==> config.mk <==
export PLATFORM = ihp-sg13g2
export DESIGN_NAME = shift_add_multiplier_32bit
export DESIGN_NICKNAME = d
export VERILOG_FILES = /design/src/rtl/shift_add_multiplier_32bit.sv
export SDC_FILE = /design/constraint.sdc
export NUM_CORES = 1
export LEC_CHECK = 0
export BUFFER_PORTS_ARGS = -buffer_cell sg13g2_buf_2
export CORE_ASPECT_RATIO = 0.7
export CORE_MARGIN = 20
export CORE_UTILIZATION = 58
export DETAILED_ROUTE_END_ITERATION = 8
export HOLD_SLACK_MARGIN = 0.02
export PLACE_DENSITY = 0.89
export SKIP_CTS_REPAIR_TIMING = 1
export SLEW_MARGIN = 25
export SYNTH_ARGS = -nofsm -noshare
export SYNTH_HDL_FRONTEND = slang
export SYNTH_SLANG_ARGS = --single-unit
==> constraint.sdc <==
create_clock -name clk -period 2.6 [get_ports clk]
set_input_delay 0.39 -clock clk [delete_from_list [all_inputs] [get_ports clk]]
set_output_delay 0.39 -clock clk [all_outputs]
set_load 0.02 [all_outputs]
==> src/rtl/shift_add_multiplier_32bit.sv <==
// Sequential 32x32 unsigned shift-and-add multiplier.
// One add/shift iteration per clock, 32 iterations, 64-bit registered product.

module rca32 (
    input  logic [31:0] i_a,
    input  logic [31:0] i_b,
    input  logic        i_cin,
    output logic [31:0] o_sum,
    output logic        o_cout
);
    logic [32:0] w_c;

    assign w_c[0] = i_cin;

    generate
        for (genvar gi = 0; gi < 32; gi++) begin : g_fa
            assign o_sum[gi]  = i_a[gi] ^ i_b[gi] ^ w_c[gi];
            assign w_c[gi+1]  = (i_a[gi] & i_b[gi]) | (w_c[gi] & (i_a[gi] ^ i_b[gi]));
        end
    endgenerate

    assign o_cout = w_c[32];
endmodule

module shift_add_multiplier_32bit (
    input  logic        clk,
    input  logic        rst_n,
    input  logic        start,
    input  logic [31:0] a,
    input  logic [31:0] b,
    output logic [63:0] product,
    output logic        busy,
    output logic        done
);
    typedef enum logic [1:0] {
        S_IDLE = 2'd0,
        S_RUN  = 2'd1,
        S_DONE = 2'd2
    } state_t;

    state_t      r_state;
    state_t      w_state_next;
    logic [31:0] r_m;
    logic [31:0] r_q;
    logic [31:0] r_a;
    logic        r_c;
    logic [5:0]  r_cnt;
    logic [63:0] r_product;

    logic [31:0] w_sum;
    logic        w_cout;
    logic [31:0] w_add_a;
    logic        w_add_c;
    logic [31:0] w_a_next;
    logic [31:0] w_q_next;

    rca32 u_adder (
        .i_a   (r_a),
        .i_b   (r_m),
        .i_cin (1'b0),
        .o_sum (w_sum),
        .o_cout(w_cout)
    );

    // C is always cleared by the shift, so the no-add path keeps {C,A} = {0,A}.
    assign w_add_a  = r_q[0] ? w_sum  : r_a;
    assign w_add_c  = r_q[0] ? w_cout : r_c;
    assign w_a_next = {w_add_c, w_add_a[31:1]};
    assign w_q_next = {w_add_a[0], r_q[31:1]};

    always_comb begin
        w_state_next = r_state;
        case (r_state)
            S_IDLE:  if (start) w_state_next = S_RUN;
            S_RUN:   if (r_cnt == 6'd31) w_state_next = S_DONE;
            S_DONE:  w_state_next = S_IDLE;
            default: w_state_next = S_IDLE;
        endcase
    end

    always_ff @(posedge clk or negedge rst_n) begin
        if (!rst_n) begin
            r_state   <= S_IDLE;
            r_m       <= '0;
            r_q       <= '0;
            r_a       <= '0;
            r_c       <= 1'b0;
            r_cnt     <= '0;
            r_product <= '0;
        end else begin
            r_state <= w_state_next;
            case (r_state)
                S_IDLE: begin
                    if (start) begin
                        r_m   <= a;
                        r_q   <= b;
                        r_a   <= '0;
                        r_c   <= 1'b0;
                        r_cnt <= '0;
                    end
                end
                S_RUN: begin
                    r_a   <= w_a_next;
                    r_q   <= w_q_next;
                    r_c   <= 1'b0;
                    r_cnt <= r_cnt + 6'd1;
                    // Final iteration: capture the shifted result directly.
                    if (r_cnt == 6'd31)
                        r_product <= {w_a_next, w_q_next};
                end
                default: ;
            endcase
        end
    end

    assign product = r_product;
    assign busy    = (r_state == S_RUN);
    assign done    = (r_state == S_DONE);
endmodule

**After elaboration in Yosys (flattened, before gate mapping)**

Index checks and enable logic that the tools add are counted.

- Output and inout port bits: 66
- Bits of input ports: 67
- Flip-flop bits (word level): 169

- Reduce and logical (&&, ||, !) cells: 6
- Bitwise gates (word level): 157
- Add/sub/neg operators: 1
- Multiplexer cells: 13
- Eq/ne operators: 5

Operators with widths:

| cell | number |
|---|---|
| $pmux 32 s2 | 2 |
| $mux 32 | 3 |
| $and 1x1->1 | 63 |
| $xor 1x1->1 | 63 |
| $or 1x1->1 | 31 |
| $pmux 6 s2 | 1 |
| $reduce_and 2->1 | 4 |
| $add 6x1->6 const B | 1 |
| $eq 6x5->1 const B | 1 |
| $mux 6 | 1 |
| $mux 2 | 2 |
| $pmux 2 s2 | 1 |
| $eq 2x1->1 const B | 1 |
| $eq 2x2->1 const B | 1 |
| $logic_not 2->1 | 1 |
| $mux 1 | 2 |
| $ne 2x1->1 const B | 1 |
| $ne 2x2->1 const B | 1 |
| $pmux 1 s2 | 1 |
| $reduce_bool 2->1 | 1 |

**Logic depth before layout (Yosys ltp)**

Gate-level depths: netlist of run 1.

- Depth in word-level cells: 65
- Depth in mapped cells: 15
- Depth with buffers taken out: 13

**Cells and area by module**

A second synthesis of run 1 with hierarchy kept.

- Cell total of the unflattened synthesis: 870
- Area, all modules: 16092.9 sq um

By module, submodules not included:

| module | area an instance (sq um) | cells an instance | instances |
|---|---|---|---|
| shift_add_multiplier_32bit | 13045.0 | 574 | 1 |
| rca32 | 3047.9 | 296 | 1 |

**Least setup slack after synthesis of run 1**

No wires, ideal clock.

- Kind: flip-flop to flip-flop
- From: register r_a[0]
- To: register r_product[61] (netlist: product[61])
- Slack: 369 ps
- Period minus slack after synthesis: 2231 ps
- Data arrival time: 2101 ps
- Path buffers: 1
- Setup time: 130 ps
- Required time: 2470 ps
- Cell stages (with the launch flop): 15
- Cell sequence: dfrbpq_1 -> a21o_2 -> a221oi_1 -> o21ai_1 -> a221oi_1 -> and3_1 -> or4_1 -> a22oi_1 -> a221oi_1 -> buf_4 -> o21ai_1 -> nor2_2 -> mux2_1 -> xnor2_1 -> o21ai_1

- Longest elaborated chain between the ends: 61

RTL lines:

| what | RTL line | text |
|---|---|---|
| start: declaration | 45 | `logic [31:0] r_a;` |
| start signal: assignment | 103 | `r_a <= w_a_next;` |
| $and 1x1->1 (2 in a row) | 18 | `assign w_c[gi+1] = (i_a[gi] & i_b[gi]) \| (w_c[gi] & (i_a[gi] ^ i_b[gi]));` |
| $or 1x1->1 | 18 |  |
| $and 1x1->1 | 18 |  |
| $or 1x1->1 | 18 |  |
| $and 1x1->1 | 18 |  |
| $or 1x1->1 | 18 |  |
| $and 1x1->1 | 18 |  |
| $or 1x1->1 | 18 |  |
| [44 not listed] | n/a |  |
| $and 1x1->1 | 18 |  |
| $or 1x1->1 | 18 |  |
| $and 1x1->1 | 18 |  |
| $or 1x1->1 | 18 |  |
| $and 1x1->1 | 18 |  |
| $or 1x1->1 | 18 |  |
| $xor 1x1->1 | 17 | `assign o_sum[gi] = i_a[gi] ^ i_b[gi] ^ w_c[gi];` |
| $mux 32 | 66 | `assign w_add_a = r_q[0] ? w_sum : r_a;` |
| end signal: assignment | 109 | `r_product <= {w_a_next, w_q_next};` |
| end: declaration | 48 | `logic [63:0] r_product;` |

Every way passes these cells.
A chain may end at the register's enable or synchronous reset.

**Worst setup path in the final report of run 1**

- From: register r_m[0]
- To: register r_a[29]

- Longest elaborated chain between the ends: 62

RTL lines:

| what | RTL line | text |
|---|---|---|
| start: declaration | 43 | `logic [31:0] r_m;` |
| start signal: assignment | 84 | `r_m <= '0;` |
| start signal: assignment | 95 | `r_m <= a;` |
| $and 1x1->1 (2 in a row) | 18 |  |
| $or 1x1->1 | 18 |  |
| $and 1x1->1 | 18 |  |
| $or 1x1->1 | 18 |  |
| $and 1x1->1 | 18 |  |
| $or 1x1->1 | 18 |  |
| $and 1x1->1 | 18 |  |
| $or 1x1->1 | 18 |  |
| [45 not listed] | n/a |  |
| $or 1x1->1 | 18 |  |
| $and 1x1->1 | 18 |  |
| $or 1x1->1 | 18 |  |
| $and 1x1->1 | 18 |  |
| $or 1x1->1 | 18 |  |
| $xor 1x1->1 | 17 |  |
| $mux 32 | 66 |  |
| $pmux 32 s2 | 92 | `case (r_state)` |

Every way passes these cells.

==> results of run 1 <==
-- routing by layer --
| layer | vias up | GRT usage |
|---|---|---|
| Metal5 | - | 0 |
| Metal4 | 4 | 0.000598 |
| Metal2 | 3506 | 0.245 |
| Metal3 | 246 | 0.163 |
| Metal1 | 3859 | - |
-- cells in the final DEF, fill, tap and decap left out, types with 6 or more instances in the layout --
cell      instances
a22oi_1          49
o21ai_1         128
dfrbpq_1        168
xnor2_1          43
buf_1           110
nand3b_1          9
and2_1           13
a21o_1           22
nor3_1           15
nand2_1         125
xor2_1           24
buf_16           16
a21oi_1          34
nor2_1           57
inv_1            42
nor4_1            6
nor2b_1          15
mux2_1           57
buf_2           136
nand3_1          18
buf_8            33
a221oi_1         20
nand2b_1          6
-- metrics by stage --
stage / TNS [ns] / util / instance area (um2) / setup slack [ns] / hold WS [ns]
finish: 0 / 0.698 / 19000 / 0.144 / 0.182
global route: -0.00475 / 0.698 / 19000 / -0.00475 / 0.164
CTS: 0 / 0.696 / 18900 / 0.0788 / 0.165
detailed placement: 0 / 0.639 / 17400 / 0.0908 / 0.275
global placement: 0 / 0.639 / 17400 / 0.227 / 0.272
floorplan: 0 / - / 16300 / 0.369 / 0.271
-- critical path: stages (launching register included) --
cell	delay, ns
dfrbpq_1	0.20
a21o_2	0.16
a221oi_1	0.21
o21ai_1	0.14
buf_1	0.11
nand4_1	0.07
a221oi_1	0.08
buf_2	0.11
o21ai_1	0.11
a22oi_1	0.12
a221oi_1	0.29
o21ai_1	0.11
buf_2	0.11
nor2_2	0.09
mux2_1	0.18
xnor2_1	0.11
o21ai_1	0.10
-- sequential cells by signal, summed over array words and instances (netlist names) --
name and flops:
product 64, r_a 32, r_m 32, r_q 32, r_cnt 6, r_state 2
-- worst paths after layout --
check	start	end	slack [ns]	cells after the start
max	r_m[0]$_DFFE_PN0P_	r_a[29]$_DFFE_PN0P_	0.14	16
min	a[3]	r_m[3]$_DFFE_PN0P_	0.18	3
max reg2reg	r_m[0]$_DFFE_PN0P_	r_a[29]$_DFFE_PN0P_	0.14	16
min reg2reg	product[54]$_DFFE_PN0P_	product[54]$_DFFE_PN0P_	0.28	2
max in group asynchronous	rst_n	r_a[7]$_DFFE_PN0P_	1.62	4
min in group asynchronous	rst_n	r_m[17]$_DFFE_PN0P_	0.41	2
-- power groups by stage --
stage / logic (uW) / clock network [uW] / registers (uW)
floorplan: 3060 / 0 / 5650
global placement: 3720 / 0 / 5820
detailed placement: 3860 / 0 / 5870
CTS: 3910 / 2690 / 5850
global route: 4410 / 2820 / 5970
finish: 3990 / 2680 / 5860
-- final cells by class --
type / instances / area (um2) / share of cell area
Multi-Input combinational cell: 665 / 6970 / 0.367
Sequential cell: 168 / 8230 / 0.434
Timing Repair Buffer: 246 / 2030 / 0.107
Clock buffer: 49 / 1500 / 0.0793
Inverter: 35 / 192 / 0.0101
Clock inverter: 8 / 43.5 / 0.00229
-- logic make-up (layout without fill, tap and decap cells) --
family | count (synthesis) | count (layout) | share of synthesized area
muxes | 57 | 57 | 0.0636
AOI/OAI and AO/OA | 255 | 255 | 0.160
xor gates and xnor gates | 67 | 67 | 0.0598
buffers and inverters | 125 | 338 | 0.0650
DFF | 168 | 168 | 0.506
and+or+nand+nor | 286 | 286 | 0.145
==> flow_summary.yaml, run 1 <==
global_routing:
  gr-total-overflow: 0
  antenna_found_initial: 0
  grt_pass1_vias: 7690
  grt_usage: 0.100
  grt_pass1_wl_um: 51900
  grt_max_degree: 17
timing:
  hold_viol_final: 0
  min_period_over_period: 0.945
  finClkSkew_ns: 0.0115
  setup_viol: 0
  fanout_violations: 1
  worst_pin_slew_ns: 0.324
  post-route-min-period_ns: 2.46
  slew_viol_final: 0
  slew_headroom: 0.871
  fmax_mhz: 407
cts:
  cts.sink_count: 168
  max-clock-path-buffers: 3
  path_clk_slew_ns: 0.03
  cts_root_buf: "buf_8"
  insertion_delay_ns: 0.37
  cts_tree: "done"
  cts_made_buffers: 49
  cts_max_level: 5
final_layout:
  layout.cells.non_filler: 1171
  fin_nets: 1232
  drive_above_1_share: 0.165
  syn_to_final_growth_pct: 16.7
  diodes: 0
  fillCellCount: 1189
power_and_ir_drop:
  cellPowerDensity_nw_per_um2: 660
  netSwitchingPower_uw: 3810
  p_sw_frac: 0.304
  p_int_uw: 8720
  total_power_uw: 12500
  pwr-share-clk: 0.214
  ir_drop_mv: 15.3
  p_leak_uw: 0.658
  p_seq_frac: 0.468
  comb_power_share: 0.318
yosys:
  syn_avg_cell_area_um2: 17.0
  ys.flop_type: "dfrbpq_1"
  yosysMostFrequentCell: "dfrbpq_1"
  syn_inst: 958
  yosysTopAreaCell: "dfrbpq_1"
  yosysTopAreaCellShare: 0.506
  synthTopCellsByArea: "dfrbpq_1 51%, o21ai_1 7.1%, mux2_1 6.4%"
  synth_cell_types: 36
  ys_seq_elements: 168
  synth_nets: 1025
  synthTopCellsByCount: "168 x dfrbpq_1, 128 x o21ai_1, 125 x nand2_1"
  yosysWarnings: 1
  yosysSeqAreaShare: 0.506
  netlist_area_um2: 16300
worst_setup_path:
  crit_type: "flop to flop"
  path_max_fanout: 5
  critical_path_arrival_ns: 2.69
  end_kind: "flop"
  required_ns: 2.84
  start_kind: "flop"
floorplan:
  die-height_um: 180
  ios: 133
  initial_core_util: 0.598
  taps: 0
  fp.dieArea_um2: 43200
  core_area_um2: 27200
  std_cell_rows: 36
  fp.dieW_um: 240
outcome:
  status: "finished, violations left"
  violations: "fanout limit"
routing:
  ant_nets: 0
  viasPerCell: 6.50
  wl_metal2_um: 16800
  dr_wl_metal3_um: 14700
  drt_iter0_drc: 437
  wl_per_cell_um: 28.0
  drtPass1Iterations: 4
  metal4WireLength_um: 1320
  drc: 0
  routed.top_layer: "Metal5"
  vias: 7615
  wl_um: 32800
placement:
  gp_congestion: 0.509
  dp_hpwl_um: 25000
  io_buffer_count: 132
  place_inst: 1107
min_path:
  min_path_type: "primary input to flop"
run:
  max-cap-violations: 0
(Power assumes the default switching activity.)
==> run 2: changes to the inputs <==
Settings changed: SYNTH_HIERARCHICAL set to 1.
==> run 2 against run 1 <==
Combinational power is essentially flat. Critical endpoint is now product[62]$_DFFE_PN0P_. Maximum frequency grew 0.60%. Area after synthesis shrank 0.97%. The flow still finishes with violations (fanout limit). Utilization grew 0.63 points. Sequential power shrank 2%. Critical path type unchanged. Critical path depth shrank 3. Sequential share of layout area shrank 0.18 points. Sequential cell count is the same. Count of clock-buffer cells in the layout is the same. Synthesized cell count shrank 9.2%. Setup slack gained 0.015 ns.
==> flow_summary.yaml, run 2 <==
routing:
  wl_per_cell_um: 28.8
  drtPass1Iterations: 5
  dr_wl_metal3_um: 14700
  drc: 0
  drt_iter0_drc: 389
  wl_um: 31700
  wl_metal2_um: 16000
  viasPerCell: 6.51
  ant_nets: 0
  vias: 7174
  metal4WireLength_um: 873
min_path:
  hold_depth: 2
  min-delay-start: "a[16]"
  min_to: "r_m[16]$_DFFE_PN0P_"
  min_path_type: "primary input to flop"
global_routing:
  grt_pass1_vias: 7287
  grt_max_degree: 17
  antenna_found_initial: 0
  gr-total-overflow: 0
  grt_usage: 0.0978
  grt_pass1_wl_um: 49500
yosys:
  syn_avg_cell_area_um2: 18.5
  synthTopCellsByCount: "168 x dfrbpq_1, 130 x mux2_1, 96 x o21ai_1"
  synthTopCellsByArea: "dfrbpq_1 51%, mux2_1 15%, o21ai_1 5.4%"
  netlist_area_um2: 16100
  yosysMostFrequentCell: "dfrbpq_1"
  synth_cell_types: 32
  synth_simple_gate_area_frac: 0.107
  syn_inst: 870
  yosysTopAreaCell: "dfrbpq_1"
  yosysTopAreaCellShare: 0.511
  synth_comb_area_leader: "multiplexers"
  ys.flop_type: "dfrbpq_1"
  yosysWarnings: 4
  synthMuxAreaShare: 0.147
  synthXorXnorAreaFrac: 0.0559
  yosysSeqAreaShare: 0.511
  synth-compound-area-share: 0.132
  ys_seq_elements: 168
timing:
  worst_pin_slew_ns: 0.568
  post-route-min-period_ns: 2.44
  hold_viol_final: 0
  min_period_over_period: 0.939
  fmax_mhz: 410
  fanout_violations: 1
  finClkSkew_ns: 0.0121
  slew_headroom: 0.773
  slew_viol_final: 0
  rsz0062_at_grt: "yes"
  setup_viol: 0
  tns_ns: 0
worst_setup_path:
  rrSetupSlack_ns: 0.16
  end_kind: "flop"
  cp_cell_sequence: "xor2_1, nand4_1, nor4_2, a221oi_1, a21o_1, a221oi_1, nor4_1, or4_1, o21ai_1, nand2_1, xnor2_1, mux2_1, mux2_1"
  required_ns: 2.85
  cpPeakStageDelay_ns: 0.27
  crit_type: "flop to flop"
  start_kind: "flop"
  reg2reg_from: "r_m[11]$_DFFE_PN0P_"
  path_max_fanout: 8
  worstRegToRegCells: 13
  critical_path_arrival_ns: 2.70
  cp_slowest_cell: "or4_1"
  rr_endpoint: "product[62]$_DFFE_PN0P_"
cts:
  path_clk_slew_ns: 0.03
  max-clock-path-buffers: 3
  cts_max_level: 5
  cts.sink_count: 168
  cts_tree: "done"
  cts_root_buf: "buf_8"
  insertion_delay_ns: 0.37
  cts_made_buffers: 49
outcome:
  violations: "fanout limit"
  status: "finished, violations left"
placement:
  io_buffer_count: 132
  gp_congestion: 0.523
  dp_hpwl_um: 23600
floorplan:
  ios: 133
  fp.dieArea_um2: 42900
  die-height_um: 179
  initial_core_util: 0.595
  core_area_um2: 27000
  taps: 0
  std_cell_rows: 36
  fp.dieW_um: 239
power_and_ir_drop:
  cellPowerDensity_nw_per_um2: 651
  p_leak_uw: 0.644
  p_sw_frac: 0.296
  netSwitchingPower_uw: 3680
  comb_power_share: 0.319
  ir_drop_mv: 8.45
  p_int_uw: 8740
  pwr-share-clk: 0.217
  p_seq_frac: 0.464
final_layout:
  drive_above_1_share: 0.176
  fillCellCount: 1196
  finish.utilization: 0.705
  syn_to_final_growth_pct: 18.4
  diodes: 0
  layout_common_cells: "168 x dfrbpq_1, 141 x buf_2, 130 x mux2_1, 96 x o21ai_1, 80 x buf_1"
  layout_commonest_cell: "dfrbpq_1"
  largest_reg_flops: 64
  fin_nets: 1163
run:
  max-cap-violations: 0
## run 2: how the worst max path moves through the flow
stage / start / to / slack [ns]
floorplan: r_a[11]$_DFFE_PN0P_ / product[62]$_DFFE_PN0P_ / 0.50
global placement: r_m[11]$_DFFE_PN0P_ / product[62]$_DFFE_PN0P_ / 0.33
detailed placement: r_a[9]$_DFFE_PN0P_ / product[62]$_DFFE_PN0P_ / 0.19
CTS: r_a[9]$_DFFE_PN0P_ / product[62]$_DFFE_PN0P_ / 0.16
global route: r_a[0]$_DFFE_PN0P_ / r_a[20]$_DFFE_PN0P_ / -0.005
finish: r_m[11]$_DFFE_PN0P_ / product[62]$_DFFE_PN0P_ / 0.16
## run 2: critical path, delay by kind of cell (launching register included)
family	cells	cell delay, ns
multiplexers	2	0.25
AO/OA/AOI/OAI	4	0.71
AND/OR/NAND/NOR	5	0.84
flip-flops	1	0.26
XOR/XNOR	2	0.28
## run 2: cell type report
type | instances | area, um2 | area share
clock inverters | 8 | 43.5 | 0.00229
multi-input cells | 598 | 7100 | 0.372
tie cells | 3 | 21.8 | 0.00114
flip-flops and latches | 168 | 8230 | 0.432
inverters | 55 | 299 | 0.0157
repair buffers | 221 | 1860 | 0.0976
clock buffers | 49 | 1500 | 0.0789
## run 2: through the flow
stage,area (um2),setup slack (ns),std cells,power (uW),hold slack (ns)
3_5_place_dp,17500,0.193,1045,9630,0.309
2_1_floorplan,16100,0.496,872,8570,0.285
4_1_cts,19100,0.155,1102,12400,0.180
5_1_grt,19100,-0.00465,1102,13000,0.161
3_3_place_gp,17500,0.328,1045,9450,0.307
6_report,19100,0.159,1102,12400,0.205
## run 2: power groups by stage
| stage | combinational, uW | clock [uW] | sequential, uW |
|---|---|---|---|
| 5_1_grt | 4350 | 2820 | 5870 |
| 3_3_place_gp | 3730 | 0 | 5720 |
| 6_report | 3960 | 2690 | 5760 |
| 3_5_place_dp | 3870 | 0 | 5770 |
| 4_1_cts | 3930 | 2700 | 5760 |
| 2_1_floorplan | 2870 | 0 | 5700 |
## run 2: logic make-up (layout without fill, tap and decap cells)
family | Yosys count | in the layout
multiplexers | 130 | 130
flip-flops | 168 | 168
XOR/XNOR | 62 | 62
other | 1 | 3
buffers and inverters | 103 | 333
AO/OA/AOI/OAI | 211 | 211
AND/OR/NAND/NOR | 195 | 195
## run 2: routing by layer
layer   global-route usage  share of wire  up-vias
Metal5                   0         0.0011        -
Metal4            0.000525          0.028        2
Metal3               0.165           0.47      191
Metal2               0.235           0.51     3303
Metal1                   -              -     3678
==> run 3: changes to the inputs <==
Settings changed: CAP_MARGIN set to 0, RECOVER_POWER set to 25, SETUP_SLACK_MARGIN set to 0.4.
==> run 3 against run 2 <==
The flow still finishes with violations (fanout limit). Count of clock-buffer cells in the layout unchanged. Final area up 3.0%. Maximum frequency up 0.42%. Non-clock buffer count up 58. Routed wire length up 6.2%. Clock skew about the same. Critical endpoint unchanged.
==> flow_summary.yaml, run 3 (synthesis gave the netlist of run 2 again) <==
power_and_ir_drop:
  p_sw_frac: 0.303
  p_leak_uw: 0.620
  comb_power_share: 0.343
  netSwitchingPower_uw: 3910
  p_int_uw: 8990
  ir_drop_mv: 11.4
  p_seq_frac: 0.447
  pwr-share-clk: 0.209
  total_power_uw: 12900
  cellPowerDensity_nw_per_um2: 657
timing:
  min_period_over_period: 0.935
  finClkSkew_ns: 0.0123
  hold_viol_final: 0
  setup_viol: 0
  fmax_mhz: 411
  fanout_violations: 1
  rsz0062_at_grt: "yes"
  slew_viol_final: 0
  tns_ns: 0
  slew_headroom: 0.779
  layout_setup_ws_ns: 0.169
  worst_pin_slew_ns: 0.554
  post-route-min-period_ns: 2.43
routing:
  drtPass1Iterations: 4
  wl_per_cell_um: 29.0
  wl_um: 33600
  drt_iter0_drc: 457
  ant_nets: 0
  drc: 0
  wl_metal2_um: 16800
  dr_wl_metal3_um: 15300
  viasPerCell: 6.51
  vias: 7557
  metal4WireLength_um: 1550
min_path:
  hold_depth: 2
  min_path_type: "primary input to flop"
floorplan:
  std_cell_rows: 36
  core_area_um2: 27000
  ios: 133
  fp.dieW_um: 239
  die-height_um: 179
  taps: 0
  initial_core_util: 0.595
  fp.dieArea_um2: 42900
run:
  max-cap-violations: 0
placement:
  dp_hpwl_um: 23600
  io_buffer_count: 132
  place_area_um2: 17500
  preCtsSetupSlack_ns: 0.193
  gp_congestion: 0.523
final_layout:
  layout_commonest_cell: "dfrbpq_1"
  finish.utilization: 0.726
  fin_nets: 1221
  drive_above_1_share: 0.204
  design_area_um2: 19600
  syn_to_final_growth_pct: 21.9
  diodes: 0
  largest_reg_flops: 64
  layout_common_cells: "153 x dfrbpq_1, 145 x buf_2, 134 x buf_1, 128 x mux2_1, 96 x o21ai_1"
cts:
  cts_max_level: 5
  path_clk_slew_ns: 0.03
  cts.sink_count: 168
  max-clock-path-buffers: 3
  cts_root_buf: "buf_8"
  insertion_delay_ns: 0.38
  cts_tree: "done"
  cts_made_buffers: 49
worst_setup_path:
  required_ns: 2.85
  path_max_fanout: 5
  crit_type: "flop to flop"
  start_kind: "flop"
  end_kind: "flop"
  worstRegToRegCells: 16
  critical_path_arrival_ns: 2.69
global_routing:
  grt_pass1_vias: 7287
  grt_usage: 0.0978
  antenna_found_initial: 0
  grt_pass1_wl_um: 49500
  grt_max_degree: 17
  gr-total-overflow: 0
outcome:
  violations: "fanout limit"
  status: "finished, violations left"
==> run 3: cell count changes in the layout (fill, tap and decap cells not counted), sizes merged <==
cell	delta
buf	+58
==> run 3: routing by layer <==
metal | up-vias | global-route usage | part of all wire
Metal1 | 3794 | - | -
Metal5 | - | 0 | 0.00051
Metal3 | 296 | 0.165 | 0.45
Metal2 | 3463 | 0.235 | 0.50
Metal4 | 4 | 0.000525 | 0.046
==> run 3: through the flow <==
stage,hold WS (ns),std cells
floorplan,0.285,872
global placement,0.307,1045
detailed placement,0.309,1045
CTS,0.180,1102
global route,0.161,1160
finish,0.204,1160
==> run 3: layout make-up <==
class / count / area (um2)
flip-flops and latches: 168 / 8260
fillers: 1137 / 7420
multi-input cells: 598 / 7210
repair buffers: 279 / 2290
clock buffers: 49 / 1500
inverters: 55 / 299
clock inverters: 8 / 43.5
tie cells: 3 / 21.8
==> run 3: power groups by stage <==
stage               Combinational, uW  Sequential (uW)  Clock (uW)
CTS                              3930             5760        2700
detailed placement               3870             5770           0
floorplan                        2870             5700           0
global placement                 3730             5720           0
global route                     4810             5880        2830
finish                           4430             5770        2700
==> run 3: path summary, 6_finish.rpt <==
check	from	endpoint	slack (ns)
worst min register to register	product[7]$_DFFE_PN0P_	product[7]$_DFFE_PN0P_	0.31
max in group asynchronous	rst_n	r_a[10]$_DFFE_PN0P_	1.48
worst min-delay path	a[16]	r_m[16]$_DFFE_PN0P_	0.20
worst max-delay path	r_a[10]$_DFFE_PN0P_	product[62]$_DFFE_PN0P_	0.17
min in group asynchronous	rst_n	r_q[7]$_DFFE_PN0P_	0.37
worst max register to register	r_a[10]$_DFFE_PN0P_	product[62]$_DFFE_PN0P_	0.17
==> run 3: worst max-delay path: stages (launching register included) <==
cell	delay [ns]
dfrbpq_2	0.20
xor2_1	0.16
nand4_1	0.21
buf_1	0.13
buf_1	0.08
a21oi_1	0.08
a221oi_1	0.11
a21o_1	0.18
a221oi_1	0.27
nor4_2	0.08
or4_1	0.23
buf_2	0.10
nand2_1	0.07
nand2_2	0.06
xnor2_1	0.10
mux2_1	0.14
mux2_1	0.11
